File: config.mk
export PLATFORM = ihp-sg13g2
export DESIGN_NAME = fetch_queue_stage_flat
export DESIGN_NICKNAME = d
export VERILOG_FILES = /design/src/rtl/fetch_queue_stage_if.sv /design/src/rtl/fetch_queue_stage.sv /design/src/flat_wrapper.sv
export SDC_FILE = /design/constraint.sdc
export NUM_CORES = 1
export LEC_CHECK = 0
export BUFFER_PORTS_ARGS = -buffer_cell sg13g2_buf_4
export CORE_MARGIN = 22
export CORE_UTILIZATION = 50
export CTS_CLUSTER_DIAMETER = 80
export DETAILED_ROUTE_END_ITERATION = 8
export MAX_ROUTING_LAYER = Metal4
export PLACE_DENSITY_LB_ADDON = 0.05
export SYNTH_ARGS = -nofsm -noshare
export SYNTH_HDL_FRONTEND = slang
export SYNTH_SLANG_ARGS = --single-unit
File: constraint.sdc
create_clock -name clk -period 1.97 [get_ports clk]
set_clock_uncertainty 0.2 [all_clocks]
set_input_delay 0.197 -clock clk [delete_from_list [all_inputs] [get_ports clk]]
set_output_delay 0.197 -clock clk [all_outputs]
set_load 0.01 [all_outputs]
File: src/rtl/fetch_queue_stage_if.sv
// rtl/fetch_queue_stage_if.sv - redirect, imem and decode-side signals of the fetch queue stage
interface fetch_queue_stage_if #(
    parameter int ADDR_W = 32,
    parameter int ILEN   = 32
);
    logic              redirect_valid;
    logic [ADDR_W-1:0] redirect_pc;
    logic              imem_read;
    logic [ADDR_W-1:0] imem_address;
    logic              imem_resp;
    logic [ILEN-1:0]   imem_rdata;
    logic              out_valid;
    logic              out_ready;
    logic [ADDR_W-1:0] out_pc;
    logic [ILEN-1:0]   out_instr;
    logic [ADDR_W-1:0] out_pc_next;

    // The fetch stage itself: drives the imem request and the decode-facing head
    modport master (
        input  redirect_valid, redirect_pc, imem_resp, imem_rdata, out_ready,
        output imem_read, imem_address, out_valid, out_pc, out_instr, out_pc_next
    );

    // Environment: memory, decode and branch resolution
    modport slave (
        output redirect_valid, redirect_pc, imem_resp, imem_rdata, out_ready,
        input  imem_read, imem_address, out_valid, out_pc, out_instr, out_pc_next
    );
endinterface

File: src/rtl/fetch_queue_stage.sv
// rtl/fetch_queue_stage.sv - instruction fetch with DEPTH-entry queue and stale-response drain
module fetch_queue_stage #(
    parameter int                DEPTH    = 4,
    parameter int                ADDR_W   = 32,
    parameter int                ILEN     = 32,
    parameter logic [ADDR_W-1:0] RESET_PC = 32'h4000_0000
) (
    input  logic                       clk,
    input  logic                       rst_n,
    fetch_queue_stage_if.master        bus,
    output logic [$clog2(DEPTH+1)-1:0] fq_count
);
    localparam int             PW   = $clog2(DEPTH);
    localparam int             CW   = $clog2(DEPTH + 1);
    localparam logic [CW-1:0]  FULL = CW'(DEPTH);

    typedef enum logic [1:0] {IDLE, FETCH, DRAIN} state_t;

    state_t            state;
    logic [ADDR_W-1:0] fpc;
    logic [ADDR_W-1:0] stale_addr;

    logic [ADDR_W-1:0] pc_mem    [DEPTH];
    logic [ILEN-1:0]   instr_mem [DEPTH];
    logic [ADDR_W-1:0] pcn_mem   [DEPTH];
    logic [PW-1:0]     rd_ptr;
    logic [PW-1:0]     wr_ptr;
    logic [CW-1:0]     count;
    logic [CW-1:0]     count_next;
    logic              out_valid_q;

    logic redirect;
    logic complete;
    logic push;
    logic pop;

    assign redirect         = bus.redirect_valid;
    assign bus.imem_read    = (state == FETCH) || (state == DRAIN);
    assign bus.imem_address = (state == DRAIN) ? stale_addr : fpc;
    assign complete         = bus.imem_read && bus.imem_resp;
    // A redirect squashes both the incoming word and any decode handshake
    assign push             = (state == FETCH) && complete && !redirect;
    assign pop              = out_valid_q && bus.out_ready && !redirect;

    // Occupancy after this edge; a redirect empties the queue outright
    always_comb begin
        count_next = count;
        if (redirect) begin
            count_next = '0;
        end else if (push && !pop) begin
            count_next = count + 1'b1;
        end else if (pop && !push) begin
            count_next = count - 1'b1;
        end
    end

    // Request sequencing: launch, back-to-back fetch, and draining the abandoned request
    always_ff @(posedge clk or negedge rst_n) begin
        if (!rst_n) begin
            state      <= IDLE;
            fpc        <= RESET_PC;
            stale_addr <= '0;
        end else begin
            case (state)
                IDLE: begin
                    if (redirect) begin
                        fpc   <= bus.redirect_pc;
                        state <= FETCH;
                    end else if (count < FULL) begin
                        state <= FETCH;
                    end
                end
                FETCH: begin
                    if (redirect) begin
                        fpc <= bus.redirect_pc;
                        if (!bus.imem_resp) begin
                            stale_addr <= fpc;
                            state      <= DRAIN;
                        end
                    end else if (bus.imem_resp) begin
                        fpc <= fpc + ADDR_W'(4);
                        if (count_next == FULL) begin
                            state <= IDLE;
                        end
                    end
                end
                DRAIN: begin
                    if (redirect) begin
                        fpc <= bus.redirect_pc;
                    end
                    if (bus.imem_resp) begin
                        state <= FETCH;
                    end
                end
                default: state <= IDLE;
            endcase
        end
    end

    // Queue pointers, occupancy and the registered head-valid flag
    always_ff @(posedge clk or negedge rst_n) begin
        if (!rst_n) begin
            rd_ptr      <= '0;
            wr_ptr      <= '0;
            count       <= '0;
            out_valid_q <= 1'b0;
        end else begin
            if (redirect) begin
                rd_ptr <= '0;
                wr_ptr <= '0;
            end else begin
                if (push) begin
                    wr_ptr <= wr_ptr + PW'(1);
                end
                if (pop) begin
                    rd_ptr <= rd_ptr + PW'(1);
                end
            end
            count       <= count_next;
            out_valid_q <= (count_next != '0);
        end
    end

    // Entry storage needs no reset: nothing is visible until count says so
    always_ff @(posedge clk) begin
        if (push) begin
            pc_mem[wr_ptr]    <= fpc;
            instr_mem[wr_ptr] <= bus.imem_rdata;
            pcn_mem[wr_ptr]   <= fpc + ADDR_W'(4);
        end
    end

    assign bus.out_valid   = out_valid_q;
    assign bus.out_pc      = out_valid_q ? pc_mem[rd_ptr]    : '0;
    assign bus.out_instr   = out_valid_q ? instr_mem[rd_ptr] : '0;
    assign bus.out_pc_next = out_valid_q ? pcn_mem[rd_ptr]   : '0;
    assign fq_count        = count;
endmodule

File: src/flat_wrapper.sv
// flat-port wrapper written by rule: the top's interface ports become plain ports
module fetch_queue_stage_flat 
#(
    parameter int                DEPTH    = 4,
    parameter int                ADDR_W   = 32,
    parameter int                ILEN     = 32,
    parameter logic [ADDR_W-1:0] RESET_PC = 32'h4000_0000
)
  (clk, rst_n, fq_count, bus_redirect_valid, bus_redirect_pc, bus_imem_resp, bus_imem_rdata, bus_out_ready, bus_imem_read, bus_imem_address, bus_out_valid, bus_out_pc, bus_out_instr, bus_out_pc_next);
  fetch_queue_stage_if #(.ADDR_W(ADDR_W), .ILEN(ILEN)) bus_i ();
  input  logic clk;
  input  logic rst_n;
  output logic [$clog2(DEPTH+1)-1:0] fq_count;
  input wire logic [$bits(bus_i.redirect_valid)-1:0] bus_redirect_valid;
  input wire logic [$bits(bus_i.redirect_pc)-1:0] bus_redirect_pc;
  input wire logic [$bits(bus_i.imem_resp)-1:0] bus_imem_resp;
  input wire logic [$bits(bus_i.imem_rdata)-1:0] bus_imem_rdata;
  input wire logic [$bits(bus_i.out_ready)-1:0] bus_out_ready;
  output wire logic [$bits(bus_i.imem_read)-1:0] bus_imem_read;
  output wire logic [$bits(bus_i.imem_address)-1:0] bus_imem_address;
  output wire logic [$bits(bus_i.out_valid)-1:0] bus_out_valid;
  output wire logic [$bits(bus_i.out_pc)-1:0] bus_out_pc;
  output wire logic [$bits(bus_i.out_instr)-1:0] bus_out_instr;
  output wire logic [$bits(bus_i.out_pc_next)-1:0] bus_out_pc_next;
  assign bus_i.redirect_valid = bus_redirect_valid;
  assign bus_i.redirect_pc = bus_redirect_pc;
  assign bus_i.imem_resp = bus_imem_resp;
  assign bus_i.imem_rdata = bus_imem_rdata;
  assign bus_i.out_ready = bus_out_ready;
  assign bus_imem_read = bus_i.imem_read;
  assign bus_imem_address = bus_i.imem_address;
  assign bus_out_valid = bus_i.out_valid;
  assign bus_out_pc = bus_i.out_pc;
  assign bus_out_instr = bus_i.out_instr;
  assign bus_out_pc_next = bus_i.out_pc_next;
  fetch_queue_stage #(.DEPTH(DEPTH), .ADDR_W(ADDR_W), .ILEN(ILEN), .RESET_PC(RESET_PC)) u_core (.clk(clk), .rst_n(rst_n), .bus(bus_i), .fq_count(fq_count));
endmodule
# Yosys cells after proc, flatten, opt, wreduce, memory -nomap -nowiden
# Memories as Yosys holds them, arrays and structs flattened.
# Cells that the tools add are included.
# word_totals
register_bits	74
latchBits	0
mem_bits_rw	384
romBits	0
input_bits	69
out_inout_bits	133
wordCells	71
n_memories	3
# op_classes
n_addsub	5
mul	0
div_mod_pow	0
n_lt_le_gt_ge	1
n_eq_ne	9
n_shift	0
muxes	25
bitwise_logic	1
n_reduce_logical	20
# mem_list
name	words	word_bits	read_ports	rd_clocked_by_memory_dff	write_ports	line	rtl
u_core.instr_mem	4	32	1	0	1	fetch_queue_stage.sv:24	logic [ILEN-1:0] instr_mem [DEPTH];
u_core.pc_mem	4	32	1	0	1	fetch_queue_stage.sv:23	logic [ADDR_W-1:0] pc_mem [DEPTH];
u_core.pcn_mem	4	32	1	0	1	fetch_queue_stage.sv:25	logic [ADDR_W-1:0] pcn_mem [DEPTH];
# ops
cell	count
2-to-1 mux 32 bit	7
one-hot mux 32 bit (2 select lines)	1
adder 32 x 3 -> 32 bit, second input constant	1
2-to-1 mux 2 bit	11
2-to-1 mux 3 bit	3
!= test 3 bit, second input constant	3
logical AND 1 bit	7
one-hot mux 2 bit (3 select lines)	1
AND reduction 3 bit	2
nonzero test 2 bit	3
AND reduction 5 bit	1
adder 2 x 1 -> 2 bit, second input constant	2
adder 3 x 1 -> 3 bit, second input constant	1
== test 3 bit, second input constant	1
zero test 1 bit	3
< comparator 3 bit, second input constant	1
!= test 3 x 2 -> 1 bit, second input constant	1
nonzero test 3 bit	1
subtractor 3 x 1 -> 3 bit, second input constant	1
== test 2 x 1 -> 1 bit, second input constant	1
== test 2 bit, second input constant	1
zero test 2 bit	1
2-to-1 mux 1 bit	2
!= test 2 x 1 -> 1 bit, second input constant	1
other kinds (4)	4

# Logic depth before layout (Yosys ltp)
# Gate-level depths: netlist of run 1.
# depth
depth_word	15
depth_mapped	11
depth_no_buf	5

# Worst setup path before layout of run 1
# No wires, ideal clock.
# synth_timing
kind	reg-to-output
start	reg u_core.rd_ptr[0]
end	out bus_out_pc_next[0]
arrival_time_ps	1138
t_required_ps	1573
slack_ps	435
path_stages_with_launch	7
n_path_buf	4
cell_sequence	dfrbpq_1 -> buf_1 -> buf_2 -> buf_2 -> mux4_1 -> and2_1 -> buf_1
# synth_via
elab_chain_cells	2
# synth_lines
element	line	rtl
from (decl)	fetch_queue_stage.sv:26	logic [PW-1:0] rd_ptr;
from (signal assigned)	fetch_queue_stage.sv:116	rd_ptr <= rd_ptr + PW'(1);
memory (4 x 32 bit)	n/a	
2-to-1 mux 32 bit	fetch_queue_stage.sv:136	assign bus.out_pc_next = out_valid_q ? pcn_mem[rd_ptr] : '0;
to (decl)	flat_wrapper.sv:24	output wire logic [$bits(bus_i.out_pc_next)-1:0] bus_out_pc_next;
# Every way passes these cells.

# Final worst setup path of run 1
# layout_timing
start	in bus_redirect_valid
end	mem u_core.instr_mem[0][11]
# layout_via
elab_chain_cells	4
# layout_lines
element	line	rtl
from (decl)	flat_wrapper.sv:14	input wire logic [$bits(bus_i.redirect_valid)-1:0] bus_redirect_valid;
zero test 1 bit	fetch_queue_stage.sv:42	assign push = (state == FETCH) && complete && !redirect;
logical AND 1 bit	fetch_queue_stage.sv:42	
2-to-1 mux 1 bit	fetch_queue_stage.sv:126	if (push) begin
2-to-1 mux 1 bit (not written as such)	fetch_queue_stage.sv:128	instr_mem[wr_ptr] <= bus.imem_rdata;
to (decl)	fetch_queue_stage.sv:24	
# Every way passes these cells.

==> run summary, run 1 <==
# diodes - 0
Final Hold Fails - 0
worst-path fanout max - 8
Psw - 7294 uW
Pint - 26310 uW
total CTS buffers - 74
Pleak - 2.106 uW
Worst Hold Class - in2reg
final wirelength - 76.97 mm
fmax - 0.5303 GHz
worst skew pair latency - 0.32 ns
failing checks - max-fanout violations
Tmin final - 1.886 ns
worst-margin pin slew - 0.3841 ns
DR WL/cell - 29.74 um
NumNets Final - 2648
pin count of the biggest net entering global routing - 17
Clock Pin Slew Worst Setup and Hold Paths - 0.02 ns
CP Class - in2reg
simple-gate share of the synthesized area - 10.33%
max-fanout violation count - 1
dpl ws - 0.1616 ns
CP required - 1.97 ns
crit path DAT - 1.88 ns
switching share of power - 21.71%
Clock Sinks - 450
gpl congestion - 0.6356
drt pass-1 iters - 4
RSZ-0062 raised after global routing - true
P per Cell Area - 675.1 nW/um^2
Seq/Total Area, Yosys - 56.46%
root buf cell - buf_16
Setup-failing EPs final - 0
delay of the slowest critical-path stage - 0.40 ns
final period utilization - 95.71%
tap cells - 0
Synth top area share - 56.46%
clock group share of total power - 26.2%
distinct cell type count after synthesis - 35
Mapped Area - 39050 um^2
initial antenna violation count - 0
Top FF cell, synth - dfrbpq_1
combinational cell fraction of total power - 21.7%
Die X - 323.5 um
sequential cell area - 22050 um^2
Max clock buf depth - 3
DR iter-0 viols - 657
vias in the first global route - 16560
starting density of the core - 50.65%
DP Wirelength - 59.52 mm
Synth area leader - dfrbpq_1
first-pass GRT wire length - 117.2 mm
synthesized flop and latch total - 450
# fillers - 3559
Multi-input gate area - 14990 um^2
xor and xnor area share after synthesis - 1.301%
# IOs - 202
critical path's top delay family - buffers and inverters
TritonCTS clock tree - done
Metal2 Wirelength - 41.37 mm
core area - 77090 um^2
Metal3 WL post-DR - 34.39 mm
largest cells by area after synthesis - dfrbpq_1 56%, mux2_1 10%, mux4_1 9.2%
Startpoint Class - input pin
via count - 15100
slowest stage cell on the critical path - dlygate4sd3_1
crit path capture type - register
Mapped Avg Cell Area - 21.80 um^2
Final Slew Violations - 0
Worst VDD drop - 0.01013 V
Metal4 wire len - 1.210 mm
compound-gate portion of the synthesized area - 7.122%
Via density - 5.835
Gate Count Post-Synth - 1791
Die ar. - 104600 um^2
post-route ant nets - 0
total grt overflow - 0
outcome - complete, but fails checks
port bufs - 201
Max-Cap Viols - 0
worst setup margin - 0.08444 ns
num rows - 73
main combinational cell family by area after synthesis - multiplexers
Global Route Usage Sum - 13.30%
mux cell area share after synthesis - 19.63%
Residual DRC - 0
TNS Setup - 0 ns
CP Cell Sequence - dlygate4sd3_1, buf_4, nor2_1, nand2_1, nor3_1, buf_8, buf_1, mux2_1
Die H - 323.5 um
sequential share of power - 52.1%
Yosys warning count - 1
Area growth syn-to-layout - 27.46%
Slew HR - 84.68%
CTS H-tree lvls - 4
buffers and inverters on the worst path - 4
share of cells above drive strength 1 - 13.83%
==> routing by layer <==
metal | global-route usage, % | part of all wire (%)
Metal4 | 0.1690 | 1.6
Metal5 | - | 0
Metal3 | 15.60 | 45
Metal2 | 23.52 | 54
==> tightest hold or removal path, cell delays in order <==
cell,delay [ns]
buf_4,0.07
buf_1,0.15
nand3_1,0.07
a21oi_1,0.06
==> path summary, 6_finish.rpt <==
path | depth (start not counted) | from | slack [ns] | end
worst max-delay path | 8 | bus_redirect_valid | 0.08 | u_core.instr_mem[0][11]
worst min-delay path | 4 | bus_imem_resp | 0.07 | u_core.wr_ptr[0]
worst max register to register | 6 | u_core.fpc[10] | 0.20 | u_core.pcn_mem[0][30]
worst min register to register | 2 | u_core.pcn_mem[3][2] | 0.08 | u_core.pcn_mem[3][2]
max in group asynchronous | 4 | rst_n | 0.72 | u_core.fpc[22]
min in group asynchronous | 2 | rst_n | 0.27 | u_core.stale_addr[13]
==> cells in the mapped netlist, drive strengths merged, types with 9 or more instances <==
cell	number
dfrbpq	450
o21ai	258
nand2	244
mux2	225
buf	188
and2	104
mux4	94
nor2	34
xnor2	23
nand3	22
inv	19
a21oi	18
nand4	17
a22oi	14
nor3	13
xor2	12
nor4	11
nand2b	9
nand3b	9
==> power groups by stage <==
stage	Combinational (uW)	Sequential [uW]	Clock [uW]
detailed placement	7250	17600	0
floorplan	5020	17100	0
global route	8000	17700	9210
CTS	7400	17500	8870
finish	7280	17500	8800
global placement	7160	17500	0
==> through the flow <==
step | hold slack, ns | utilization (%) | cells | power [uW] | cell area (um^2)
final | 0.07161 | 64.56 | 2588 | 33600 | 49770
after global routing | 0.05606 | 64.56 | 2588 | 34940 | 49770
after CTS | 0.03233 | 64.53 | 2588 | 33790 | 49740
after detailed placement | 0.07506 | 58.30 | 2436 | 24870 | 44940
after global placement | 0.07007 | 58.30 | 2436 | 24690 | 44940
after floorplan | 0.06218 | - | 2166 | 22120 | 41770
==> placed cells by master, fill, tap and decap left out, types with 9 or more instances in the layout <==
| master | n |
|---|---|
| dfrbpq_1 | 450 |
| mux4_1 | 94 |
| nor3_1 | 10 |
| tiehi | 376 |
| nand3b_1 | 9 |
| and2_1 | 104 |
| buf_4 | 222 |
| nand4_1 | 17 |
| xnor2_1 | 23 |
| nand3_1 | 22 |
| o21ai_1 | 258 |
| nor4_1 | 9 |
| a22oi_1 | 14 |
| a21oi_1 | 18 |
| inv_1 | 21 |
| dlygate4sd3_1 | 67 |
| buf_1 | 191 |
| nand2_1 | 244 |
| buf_2 | 39 |
| nor2_1 | 33 |
| mux2_1 | 225 |
| xor2_1 | 12 |
| nand2b_1 | 9 |
| buf_16 | 81 |
==> sequential cells by signal, indices dropped and copies added, names as in the netlist <==
signal	count
u_core.instr_mem	128
u_core.pc_mem	126
u_core.pcn_mem	122
u_core.fpc	32
u_core.stale_addr	32
u_core.fq_count	3
u_core.rd_ptr	2
u_core.state	2
u_core.wr_ptr	2
u_core.bus.out_valid	1
==> cells by family (layout without fill, tap and decap cells) <==
group / Yosys count / in the layout
muxes: 319 / 319
AOI/OAI and AO/OA: 299 / 299
other: 1 / 376
xor gates and xnor gates: 35 / 35
and+or+nand+nor: 480 / 480
buffers and inverters: 207 / 629
DFF: 450 / 450
==> layout make-up <==
class | instances | share of cell area, %
flip-flops and latches | 450 | 44.29
clock buffers | 81 | 7.382
inverters | 19 | 0.2078
clock inverters | 4 | 0.05104
repair buffers | 525 | 12.45
tie cells | 376 | 5.483
multi-input cells | 1133 | 30.13
==> timing repair <==
item / CTS / global route
setup buffers: 0 / 0
gates resized for setup: 1 / 8
hold buffers: 67 / 0
hold endpoints to repair: 168 / 0
endpoints found under the setup margin: 5 / 25
gates cloned: 0 / 0
No activity file was read; power rests on OpenSTA's default activity.
==> run 2: changes to the inputs <==
Settings changed: CORE_ASPECT_RATIO from default to 1.2, HOLD_SLACK_MARGIN from default to 0.05.
Clock period 1.97 ns to 1.6 ns, I/O delays scaled along.
==> run 2 against run 1 <==
  * The flow finishes with violations (max-fanout violations, negative setup slack)
  * Die area about the same
  * Sequential power grew 23%
  * Cell count up 4.4%
  * Hold slack better by 0.0039 ns
  * Global-route usage up 0.76 points
  * Clock power up 25%
  * Routed wire length is 7.2% higher
  * Utilization increased by 3.7 points
  * Final area up 5.7%
  * Critical path type unchanged
==> run summary, run 2 (same netlist as run 1, synthesis figures left out) <==
Clock Pin Slew Worst Setup and Hold Paths - 0.02 ns (about the same)
gpl congestion - 0.6567 (+3.3%)
Pleak - 2.003 uW (-4.9%)
dpl ws - -0.03389 ns (-0.1955 ns)
first-pass GRT wire length - 123.8 mm (+5.6%)
Finished Layout Cells - 2702 (+4.4%)
drt pass-1 iters - 5 (+1)
slowest stage cell on the critical path - dlygate4sd3_1
CP required - 1.58 ns (-0.39 ns)
Worst Hold Class - in2reg
DR iter-0 viols - 776 (+18%)
final wirelength - 82.52 mm (+7.2%)
starting density of the core - 50.66% (about the same)
TritonCTS clock tree - done
Top reg by flops - u_core.instr_mem
Cells after DPL - 2507 (+2.9%)
worst-path fanout max - 8 (unchanged)
# IOs - 202 (unchanged)
NumNets Final - 2764 (+4.4%)
fin area - 52620 um^2 (+5.7%)
num rows - 80 (+9.6%)
max-fanout violation count - 1 (unchanged)
worst skew pair latency - 0.31 ns (about the same)
Final Slew Violations - 0 (unchanged)
root buf cell - buf_16
Die H - 350.1 um (+8.2%)
vias in the first global route - 16900 (+2.0%)
total grt overflow - 0 (unchanged)
share of cells above drive strength 1 - 18.99% (+5.2 points)
delay of the slowest critical-path stage - 0.36 ns (-0.04 ns)
crit path DAT - 1.58 ns (-0.30 ns)
pin count of the biggest net entering global routing - 17 (unchanged)
top flop regs - u_core.instr_mem (128), u_core.pc_mem (126), u_core.pcn_mem (122)
outcome - complete, but fails checks
fmax - 0.6221 GHz
Via density - 5.870 (+0.60%)
Max clock buf depth - 3 (unchanged)
Die ar. - 104700 um^2 (about the same)
Final Core Density - 68.27% (+3.7 points)
CP Cell Sequence - dlygate4sd3_1, buf_4, and2_1, and2_2, nand3_1, buf_4, buf_8, buf_1, buf_1, o21ai_1
# diodes - 0 (unchanged)
final period utilization - 100.5%
# fillers - 3370 (-5.3%)
Setup-failing EPs final - 2 (+2)
Largest register FFs - 128 (unchanged)
core area - 77080 um^2 (about the same)
RSZ-0062 raised after global routing - true
worst-margin pin slew - 0.2908 ns (-0.09327 ns)
via count - 15860 (+5.0%)
sequential cell area - 22060 um^2 (about the same)
failing checks - max-fanout violations, negative setup slack
total CTS buffers - 74 (unchanged)
Max-Cap Viols - 0 (unchanged)
crit path capture type - register
tap cells - 0 (unchanged)
CP Class - in2reg
Startpoint Class - input pin
Final Hold Fails - 0 (unchanged)
DP Wirelength - 62.84 mm (+5.6%)
Worst VDD drop - 0.01382 V (+36%)
Multi-input gate area - 15080 um^2 (+0.60%)
initial antenna violation count - 0 (unchanged)
post-route ant nets - 0 (unchanged)
Tmin final - 1.608 ns
commonest cells after routing, fill and taps aside - 443 x dfrbpq_1, 376 x tiehi, 258 x o21ai_1, 244 x buf_4, 235 x nand2_1
DR WL/cell - 30.54 um (+2.7%)
Area growth syn-to-layout - 34.76%
port bufs - 201 (unchanged)
Residual DRC - 0 (unchanged)
CTS H-tree lvls - 4 (unchanged)
most common cell after layout, fill and taps aside - dfrbpq_1
worst hold margin - 0.07555 ns (+0.003945 ns)
Die X - 299.1 um (-7.5%)
worst setup margin - -0.007572 ns (-0.09201 ns)
P per Cell Area - 814.4 nW/um^2 (+21%)
Clock Sinks - 450 (unchanged)
Slew HR - 88.40% (+3.7 points)
Placed Area - 46100 um^2 (+2.6%)
Global Route Usage Sum - 14.06% (+0.76 points)
-- run 2: cell types whose count changed in the layout (fill, tap and decap cells not counted), moves of 9 or more --
cell     previous run  this run
buf_2              39        71
nand2_1           244       235
buf_8               6        50
buf_16             81       106
buf_1             191       182
buf_4             222       244
nand2_2             0         9
-- run 2: worst max-delay path: cells and delay by family --
kind                   cells  cell delay [ns]
buffers and inverters      6             0.92
AND/OR/NAND/NOR            3             0.39
AO/OA/AOI/OAI              1             0.11
-- run 2: path summary, 6_finish.rpt --
path	start	cells past startpoint	slack (ns)	end
worst max-delay path	bus_imem_resp	10	-0.008	u_core.pcn_mem[2][12]
worst min-delay path	bus_redirect_valid	6	0.08	u_core.fq_count[0]
worst max register to register	u_core.fpc[3]	6	0.02	u_core.fpc[24]
worst min register to register	u_core.pc_mem[2][24]	2	0.08	u_core.pc_mem[2][24]
max in group asynchronous	rst_n	4	0.46	u_core.stale_addr[2]
min in group asynchronous	rst_n	2	0.24	u_core.fpc[5]
-- run 2: stage by stage --
| step | setup TNS [ns] | total power, uW |
|---|---|---|
| 6_report | -0.008961 | 42850 |
| 5_1_grt | -4.096 | 44480 |
| 4_1_cts | -1.245 | 42790 |
| 3_5_place_dp | -0.3226 | 31230 |
| 3_3_place_gp | 0 | 31000 |
| 2_1_floorplan | 0 | 27240 |
-- run 2: repair_timing --
| item | in CTS | in global routing |
|---|---|---|
| hold buffers | 69 | 1 |
| cloned | 0 | 0 |
| setup endpoints to repair | 127 | 426 |
| hold endpoints to repair | 182 | 3 |
| resized for setup | 91 | 80 |
| pin swaps | 20 | 36 |
| setup buffers | 16 | 28 |
-- run 2: layer usage --
layer	part of all wire, %	wire length [um]	global-route usage, %	vias to the layer above
Metal1	-	-	-	8201
Metal2	55	45440	26.06	7395
Metal3	43	35210	15.66	264
Metal4	2.3	1873	0.02871	0
Metal5	0	0	-	-
-- run 2: report_power, final --
group / internal (uW) / switching [uW]
Sequential: 20200 / 1280
Clock: 7440 / 3520
Combinational: 5780 / 4630
-- run 2: cell type report --
cell class	count	share of cell area [%]
clock buffer	82	7.069
clock inverter	1	0.01034
inverter	19	0.1966
multi-input combinational	1133	28.67
sequential	450	41.92
tie	376	5.186
timing repair buffer	641	16.95
==> run 3: changes to the inputs <==
Settings changed: ABC_AREA from default to 1, CAP_MARGIN from default to 10, CTS_BUF_LIST from default to sg13g2_buf_4.
==> run 3 against run 2 <==
  * The flow still finishes with violations (max-fanout violations, negative setup slack)
  * Routed wire length rose by 17%
  * Clock-buffer cell count is 1 lower
  * Synthesized cell count rose by 41%
  * Flip-flop and latch count stayed put
  * Combinational power increased by 58%
  * Maximum frequency shrank 23%
  * Hold slack improved by 0.017 ns
  * Non-clock buffer count up 252
  * Worst setup slack worse by 0.47 ns
  * Utilization is 10 points higher
  * First-iteration DRC count increased by 49%
  * Critical path depth rose by 4
==> run summary, run 3 <==
outcome - complete, but fails checks
failing checks - max-fanout violations, negative setup slack
Pleak - 1.698 uW (-15%)
main combinational cell family by area after synthesis - compound AO/OA/AOI/OAI gates
CP required - 1.74 ns (+0.16 ns)
num rows - 80 (unchanged)
Largest register FFs - 128 (unchanged)
Final Core Density - 78.42% (+10 points)
CP Cell Sequence - inv_2, nor3_2, nand4_1, nor3_2, nand4_1, buf_4, nor3_2, nand3_1, buf_1, nor3_2, buf_8, xnor2_1, buf_2, a21oi_2
Die ar. - 105000 um^2 (+0.31%)
simple-gate share of the synthesized area - 16.30% (+6.0 points)
commonest cells after routing, fill and taps aside - 445 x dfrbpq_1, 376 x tiehi, 312 x o21ai_1, 297 x a21oi_2, 242 x buf_1
Worst VDD drop - 0.02300 V (+66%)
top flop regs - u_core.instr_mem (128), u_core.pc_mem (126), u_core.pcn_mem (122)
final wirelength - 96.24 mm (+17%)
starting density of the core - 50.74% (+0.086 points)
Power Total - 43750 uW (+2.1%)
core area - 77220 um^2 (+0.19%)
switching share of power - 27.20% (+5.2 points)
DR iter-0 viols - 1160 (+49%)
Synth top area share - 56.26% (-0.20 points)
Top FF cell, synth - dfrbpq_1
Final Slew Violations - 0 (unchanged)
pin count of the biggest net entering global routing - 17 (unchanged)
Setup-failing EPs final - 480 (+478)
Global Route Usage Sum - 15.11% (+1.0 points)
mux cell area share after synthesis - 0.5556% (-19 points)
xor and xnor area share after synthesis - 0.6297% (-0.67 points)
DR WL/cell - 26.30 um (-14%)
worst skew pair latency - 0.46 ns (+0.15 ns)
sequential share of power - 52.4% (+2.3 points)
Gate Count Post-Synth - 2523 (+41%)
Tmin final - 2.077 ns (+0.4690 ns)
via count - 20650 (+30%)
worst setup margin - -0.4766 ns (-0.4690 ns)
gpl congestion - 0.6363 (-3.1%)
total grt overflow - 0 (unchanged)
CP Class - reg2reg
post-route ant nets - 0 (unchanged)
P per Cell Area - 722.5 nW/um^2 (-11%)
Max-Cap Viols - 0 (unchanged)
root buf cell - buf_4
vias in the first global route - 20620 (+22%)
DP Wirelength - 64.86 mm (+3.2%)
Area growth syn-to-layout - 54.54%
RSZ-0062 raised after global routing - true
Die H - 350.7 um (+0.16%)
Post-synth top cells - 484 x a21oi_1, 450 x dfrbpq_1, 312 x o21ai_1
# diodes - 0 (unchanged)
Psw - 11900 uW (+26%)
CTS H-tree lvls - 4 (unchanged)
most common cell after layout, fill and taps aside - dfrbpq_1
Pint - 31850 uW (-4.7%)
Seq/Total Area, Yosys - 56.26% (-0.20 points)
worst-margin pin slew - 0.3445 ns (+0.05365 ns)
Max clock buf depth - 3 (unchanged)
Die X - 299.6 um (+0.15%)
Top reg by flops - u_core.instr_mem
# IOs - 202 (unchanged)
total CTS buffers - 74 (unchanged)
crit path capture type - register
Startpoint Class - register
combinational cell fraction of total power - 37.4% (+13 points)
TritonCTS clock tree - done
compound-gate portion of the synthesized area - 19.15% (+12 points)
Via density - 5.643 (-3.9%)
most frequent CP cell - nor3_2
cell with the most instances after synthesis - a21oi_1
distinct cell type count after synthesis - 30 (-14%)
dpl ws - -0.5076 ns (-0.4737 ns)
worst-path fanout max - 4 (-4)
Mapped Avg Cell Area - 15.53 um^2 (-29%)
first-pass GRT wire length - 137.8 mm (+11%)
tap cells - 0 (unchanged)
NumNets Final - 3722 (+35%)
initial antenna violation count - 0 (unchanged)
max-fanout violation count - 1 (unchanged)
drt pass-1 iters - 5 (unchanged)
Yosys warning count - 1 (unchanged)
crit path DAT - 2.22 ns (+0.64 ns)
Clock Pin Slew Worst Setup and Hold Paths - 0.06 ns (+0.04 ns)
Residual DRC - 0 (unchanged)
share of cells above drive strength 1 - 29.24% (+10 points)
synthesized flop and latch total - 450 (unchanged)
Slew HR - 86.26% (-2.1 points)
largest cells by area after synthesis - dfrbpq_1 56%, a21oi_1 11%, o21ai_1 7.2%
# fillers - 2902 (-14%)
Clock Sinks - 450 (unchanged)
slowest stage cell on the critical path - dfrbpq_1
delay of the slowest critical-path stage - 0.20 ns (-0.16 ns)
Mapped Area - 39190 um^2 (+0.36%)
Synth area leader - dfrbpq_1
Worst Hold Class - in2reg
port bufs - 201 (unchanged)
final period utilization - 129.8% (+29 points)
Final Hold Fails - 0 (unchanged)
clock group share of total power - 10.2% (-15 points)
fmax - 0.4816 GHz (-23%)
run 3: cell types whose count changed after synthesis, moves of 73 or more:
cell / delta
nor2_1: +243
nand3_1: +73
and2_1: -102
nand2b_1: +170
mux4_1: -94
mux2_1: -213
buf_1: +118
inv_1: +190
a21oi_1: +466
run 3: critical path, delay by kind of cell, from the launching register on:
kind	cells	cell delay, ns
xor gates and xnor gates	1	0.11
AOI/OAI and AO/OA	1	0.07
buffers and inverters	5	0.52
and+or+nand+nor	7	0.86
DFF	1	0.20
run 3: worst paths after layout:
| path | startpoint | endpoint | slack, ns | cells past startpoint |
|---|---|---|---|---|
| worst max-delay path | u_core.fpc[5] | u_core.pcn_mem[2][30] | -0.48 | 14 |
| worst min register to register | u_core.pc_mem[1][8] | u_core.pc_mem[1][8] | 0.09 | 2 |
| worst max register to register | u_core.fpc[5] | u_core.pcn_mem[2][30] | -0.48 | 14 |
| worst min-delay path | bus_imem_resp | u_core.state[1] | 0.09 | 3 |
| max in group asynchronous | rst_n | u_core.fpc[28] | 0.66 | 4 |
| min in group asynchronous | rst_n | u_core.fpc[5] | 0.11 | 2 |
run 3: metrics by stage:
step	instances	TNS [ns]	hold slack (ns)	cell area, um^2
CTS	3585	-58.81	0.05154	56160
finish	3659	-68.04	0.09234	60560
detailed placement	3340	-28.43	0.07839	47610
floorplan	2898	-19.67	0.05701	42030
global route	3659	-136.94	0.05281	60560
global placement	3337	-23.82	0.07518	47590
run 3: layout make-up:
cell class	instances	area, um^2	area share (%)
repair buffers	893	16910	27.92
tie cells	376	2729	4.506
clock buffers	81	1176	1.942
flip-flops and latches	450	22050	36.42
clock inverters	1	18.14	0.02996
multi-input cells	1647	16430	27.13
inverters	211	1243	2.052
run 3: power by group through the flow:
stage	Clock (uW)	Sequential [uW]	Combinational, uW
after global placement	0	22900	10800
after floorplan	0	22500	6600
after CTS	4490	22800	14500
after global routing	4900	23200	17700
after detailed placement	0	23000	11100
final	4460	22900	16400
run 3: kinds of logic after synthesis:
kind of cell | count (synthesis)
AOI/OAI and AO/OA | 820
xor gates and xnor gates | 17
muxes | 12
buffers and inverters | 425
other | 1
DFF | 450
and+or+nand+nor | 798
run 3: timing repair:
item,CTS,global route
pin swaps,165,143
setup buffers,58,99
hold buffers,106,8
endpoints found under the hold margin,253,9
gates resized for setup,625,469
endpoints found under the setup margin,339,533
run 3: layer usage:
layer,GRT usage (%),vias up,routed length [um]
Metal2,27.23,9532,52240
Metal3,17.27,566,40200
Metal1,-,10550,-
Metal5,-,-,0
Metal4,0.2456,0,3807
